**src/rtl/mod_reduce.sv**
```systemverilog
// mod_reduce: sequential C mod M reducer using a restoring shift-subtract loop.
// Optional build macro MOD_REDUCE_RADIX4_EN retires two quotient bits per cycle.
`default_nettype none

module mod_reduce #(
  parameter int N = 256
) (
  input  logic           clk,
  input  logic           rst,
  input  logic           in_valid,
  output logic           in_ready,
  input  logic [2*N-1:0] prod,
  input  logic [N-1:0]   mod,
  output logic           out_valid,
  input  logic           out_ready,
  output logic [N-1:0]   res,
  output logic           err
);

  localparam int C_CNT_W = $clog2(2 * N);
`ifdef MOD_REDUCE_RADIX4_EN
  localparam logic [C_CNT_W-1:0] C_LAST = C_CNT_W'(N - 1);
`else
  localparam logic [C_CNT_W-1:0] C_LAST = C_CNT_W'(2 * N - 1);
`endif

  typedef enum logic [1:0] {
    S_IDLE = 2'd0,
    S_RUN  = 2'd1,
    S_DONE = 2'd2
  } state_t;

  state_t               r_state;
  state_t               w_state_next;
  logic [2*N-1:0]       r_s;
  logic [N-1:0]         r_mod;
  logic [N-1:0]         r_rem;
  logic [C_CNT_W-1:0]   r_cnt;
  logic [N-1:0]         r_res;
  logic                 r_err;
  logic [N-1:0]         w_rem_step1;
  logic [N-1:0]         w_rem_next;
  logic [2*N-1:0]       w_s_next;
  logic                 w_accept;

  // The remainder is kept below the modulus, so it needs only N bits; the
  // shifted-in trial value T is N+1 bits wide and never underflows.
  function automatic logic [N-1:0] rem_step(input logic [N-1:0] r,
                                            input logic         b,
                                            input logic [N-1:0] m);
    logic [N:0] t;
    t = {r, b};
    if (t >= {1'b0, m}) rem_step = N'(t - {1'b0, m});
    else                rem_step = N'(t);
  endfunction

  assign w_rem_step1 = rem_step(r_rem, r_s[2*N-1], r_mod);

`ifdef MOD_REDUCE_RADIX4_EN
  assign w_rem_next = rem_step(w_rem_step1, r_s[2*N-2], r_mod);
  assign w_s_next   = {r_s[2*N-3:0], 2'b00};
`else
  assign w_rem_next = w_rem_step1;
  assign w_s_next   = {r_s[2*N-2:0], 1'b0};
`endif

  assign in_ready  = (r_state == S_IDLE) && !rst;
  assign out_valid = (r_state == S_DONE) && !rst;
  assign res       = rst ? '0 : r_res;
  assign err       = r_err && !rst;
  assign w_accept  = in_valid && in_ready;

  always_comb begin
    w_state_next = r_state;
    case (r_state)
      S_IDLE: begin
        if (w_accept) w_state_next = (mod == '0) ? S_DONE : S_RUN;
      end
      S_RUN: begin
        if (r_cnt == C_LAST) w_state_next = S_DONE;
      end
      S_DONE: begin
        if (out_ready) w_state_next = S_IDLE;
      end
      default: w_state_next = S_IDLE;
    endcase
  end

  always_ff @(posedge clk) begin
    if (rst) begin
      r_state <= S_IDLE;
      r_s     <= '0;
      r_mod   <= '0;
      r_rem   <= '0;
      r_cnt   <= '0;
      r_res   <= '0;
      r_err   <= 1'b0;
    end else begin
      r_state <= w_state_next;
      case (r_state)
        S_IDLE: begin
          if (w_accept) begin
            r_s   <= prod;
            r_mod <= mod;
            r_rem <= '0;
            r_cnt <= '0;
            r_res <= '0;
            r_err <= (mod == '0);
          end
        end
        S_RUN: begin
          r_s   <= w_s_next;
          r_rem <= w_rem_next;
          r_cnt <= r_cnt + 1'b1;
          if (r_cnt == C_LAST) begin
            r_res <= w_rem_next;
            r_err <= 1'b0;
          end
        end
        default: begin
        end
      endcase
    end
  end

endmodule

`default_nettype wire
```
**config.mk**
```make
export PLATFORM = ihp-sg13g2
export DESIGN_NAME = mod_reduce
export DESIGN_NICKNAME = d
export VERILOG_FILES = /design/src/rtl/mod_reduce.sv
export SDC_FILE = /design/constraint.sdc
export NUM_CORES = 2
export LEC_CHECK = 0
export ABC_AREA = 1
export BUFFER_PORTS_ARGS = -buffer_cell sg13g2_buf_2
export CAP_MARGIN = 5
export CORE_MARGIN = 20
export CORE_UTILIZATION = 60
export CTS_CLUSTER_SIZE = 5
export DETAILED_ROUTE_END_ITERATION = 12
export PLACE_DENSITY = 0.84
export SKIP_CTS_REPAIR_TIMING = 1
export SYNTH_ARGS = -nofsm -noshare
export SYNTH_HDL_FRONTEND = slang
export SYNTH_SLANG_ARGS = --single-unit
```
**constraint.sdc**
```tcl
create_clock -name clk -period 3.8 [get_ports clk]
set_clock_uncertainty 0.1 [all_clocks]
set_input_delay 0.95 -clock clk [delete_from_list [all_inputs] [get_ports clk]]
set_output_delay 0.95 -clock clk [all_outputs]
set_load 0.05 [all_outputs]
```
==> impl_metrics.yaml <==
status:
  outcome: "finished, violations left"
  violations: "max-fanout violations, negative setup slack"
final_layout:
  syn_to_final_growth_pct: 28.5
  utilization: 0.779
  multi_input_area_sq_mm: 0.0724
  fillCellCount: 10000
  regArea_sq_mm: 0.0633
  final_cells: 15200
  drive_gt1_frac: 0.155
  nets: 16000
  antenna_cells: 0
timing:
  rsz0062_at_grt: "yes"
  drv_fanout: 1
  finalHoldViolCount: 0
  timing.fmax_ghz: 0.252
  fin_hold_ws_ns: 0.187
  tightest_slew_ns: 0.756
  period_minus_slack_ns: 3.97
  finalMaxSlewViolations: 0
  fin_crit_sh: 1.04
  setup_viol: 281
  fin_ws_ns: -0.171
  relSlewSlack: 0.699
global_route:
  grt_use_total: 0.180
  first_global_vias: 87200
  grt_max_degree: 17
  grt_overflow_total: 0
  use_metal2: 0.422
  use_metal3: 0.283
  top_usage_layer: "Metal2"
  grt_pass1_wl_microns: 632000
  use_metal4: 0.0284
  grt_antenna_before_repair: 0
synth:
  synth_warnings: 1
  ys_seq_area_frac: 0.415
  syn-cell-area_sq_mm: 0.152
  synth_cells: 11800
  yosys-top-cells-area: "dfrbpq_1 (42%), a21oi_1 (14%), o21ai_1 (9.0%)"
  ys_top_cells_by_count: "a21oi_1 (2371), inv_1 (1761), o21ai_1 (1504)"
  yosysMostFrequentCell: "a21oi_1"
  yosys_register_bits: 1292
  synth_cell_type_count: 37
  synth_top_area_frac: 0.415
  synth_ff_type: "dfrbpq_1"
  syn_area_per_cell_sq_um: 12.9
  yosys.area.top_type: "dfrbpq_1"
setup_path:
  cp_top_family: "buffers and inverters"
  endpoint: "r_rem[15]$_SDFFE_PP0P_"
  r2r_slack_ns: -0.17
  cp_data_arrival_time_ns: 4.17
  start_kind: "flop"
  crit_path_max_incr_delay_ns: 0.19
  r2r_start: "r_rem[0]$_SDFFE_PP0P_"
  cp_num_cells: 48
  cp_num_buf_inv: 31
  r2r_end: "r_rem[15]$_SDFFE_PP0P_"
  critPathKind: "flop to flop"
  critical_path_required_ns: 4.00
  r2r_cells: 48
  worstPathMaxFanout: 2
  worstSetupStartpoint: "r_rem[0]$_SDFFE_PP0P_"
  crit_path_end_kind: "flop"
  cp_slowest_cell: "dfrbpq_2"
  path_common_cell: "buf_1"
placed_design:
  pre_cts_ws_ns: -0.137
  hpwl_microns: 351000
  gp_congestion: 0.664
  portBuffers: 1030
  dp_cells: 14700
route:
  post_drt_wl_per_cell_microns: 30.3
  dr.pass1.iters: 5
  avgViaCountPerCell: 6.26
  wl_microns: 461000
  drt-initial-drc-count: 8081
  drc: 0
  vias: 95100
  drtAntennaViolNets: 0
pwr:
  total_power_w: 0.0461
  p_per_area_mw_per_mm2: 236
  swShare: 0.227
  power.share.sequential: 0.454
  p_sw_w: 0.0105
  ir_worst_vdd_mv: 8.96
  clock_power_share: 0.407
  power_frac_comb: 0.138
  p_int_w: 0.0356
  p_leak_nw: 5120
floorplanning:
  chipHeight_microns: 544
  ioPinCount: 1031
  initial_core_util: 0.606
  dieArea_sq_mm: 0.296
  fp.dieW_microns: 544
  coreArea_sq_mm: 0.251
  nWellTaps: 0
  rows: 132
clock_network:
  cts_root_buf: "buf_16"
  htreeDepth: 6
  numCtsBuffers: 340
  clkSinkCount: 1292
  clock_latency_ns: 0.45
  cts_buffer_depth: 4
  clkSlewWorstSetupHoldPaths_ns: 0.03
  cts_tree: "built"
run:
  cap_violations: 0
min_path:
  hp-class: "flop to flop"
  worstHoldStart: "r_cnt[3]$_SDFFE_PP0P_"
-- worst min-delay path by stage --
| stage | cells past startpoint | to | slack (ns) |
|---|---|---|---|
| after floorplan | 2 | r_cnt[3]$_SDFFE_PP0P_ | 0.16 |
| after global placement | 2 | r_cnt[3]$_SDFFE_PP0P_ | 0.17 |
| after global routing | 2 | r_cnt[3]$_SDFFE_PP0P_ | 0.20 |
| after detailed placement | 2 | r_cnt[3]$_SDFFE_PP0P_ | 0.18 |
| final | 2 | r_cnt[3]$_SDFFE_PP0P_ | 0.19 |
| after CTS | 2 | r_cnt[3]$_SDFFE_PP0P_ | 0.19 |
-- worst min-delay path, cell delays in order (launching register included) --
cell	delay, ns
dfrbpq_1	0.17
a21oi_1	0.05
nor2_1	0.03
-- registers in the layout, summed over array words and instances, names as in the netlist --
name / cells
r_cnt: 9
r_err: 1
r_mod: 256
r_state: 2
r_s: 512
r_res: 256
r_rem: 256
-- cells by family after synthesis --
logic type      share of synthesized area
xor+xnor                           0.0220
flops                               0.415
buf+inv                             0.120
simple gates                        0.202
compound gates                      0.241
other cells                     0.0000476
-- layer usage --
layer   wire, microns  up-vias  share of wire
Metal5           3850        -         0.0084
Metal4          55500      245           0.12
Metal3         192000     6537           0.42
Metal2         210000    43900           0.45
Metal1              -    44500              -
-- cell usage in the layout (no fill, tap or decap), types with 17 or more instances in the layout --
master    instances
inv_1          1759
tiehi          1292
nand4_1          22
nand2b_1         28
nand2_2         340
nor4_1           77
o21ai_1        1504
nor2_1         1327
buf_8            54
inv_2            55
a21oi_1        2181
buf_16          457
nor3_1           25
nor2_2           95
nand2_1         889
buf_1          1176
nor2b_1         818
xnor2_1         214
dfrbpq_1       1288
nand3_1          89
a21o_1           73
buf_2          1091
and2_1           49
a21oi_2         220
xor2_1           17
-- power groups by stage --
stage | clock network, W | logic, W | registers [W]
after global routing | 0.0193 | 0.00693 | 0.0210
after global placement | 0 | 0.00569 | 0.0210
final | 0.0188 | 0.00639 | 0.0210
after detailed placement | 0 | 0.00587 | 0.0210
after floorplan | 0 | 0.00424 | 0.0207
after CTS | 0.0186 | 0.00599 | 0.0209
-- metrics by stage --
stage / cell area (sq um) / setup TNS (ns)
after floorplan: 162000 / 0
after detailed placement: 173000 / -1.44
after CTS: 189000 / -2.91
final: 196000 / -9.30
after global placement: 173000 / -0.0263
after global routing: 196000 / -100.43
-- cell type report --
class                   instances  area share
repair buffers               2442       0.127
clock buffers                 350      0.0810
flip-flops and latches       1292       0.323
tie cells                    1292      0.0479
multi-input cells            8001       0.370
inverters                    1817      0.0513
No activity file was read; power rests on OpenSTA's default activity.
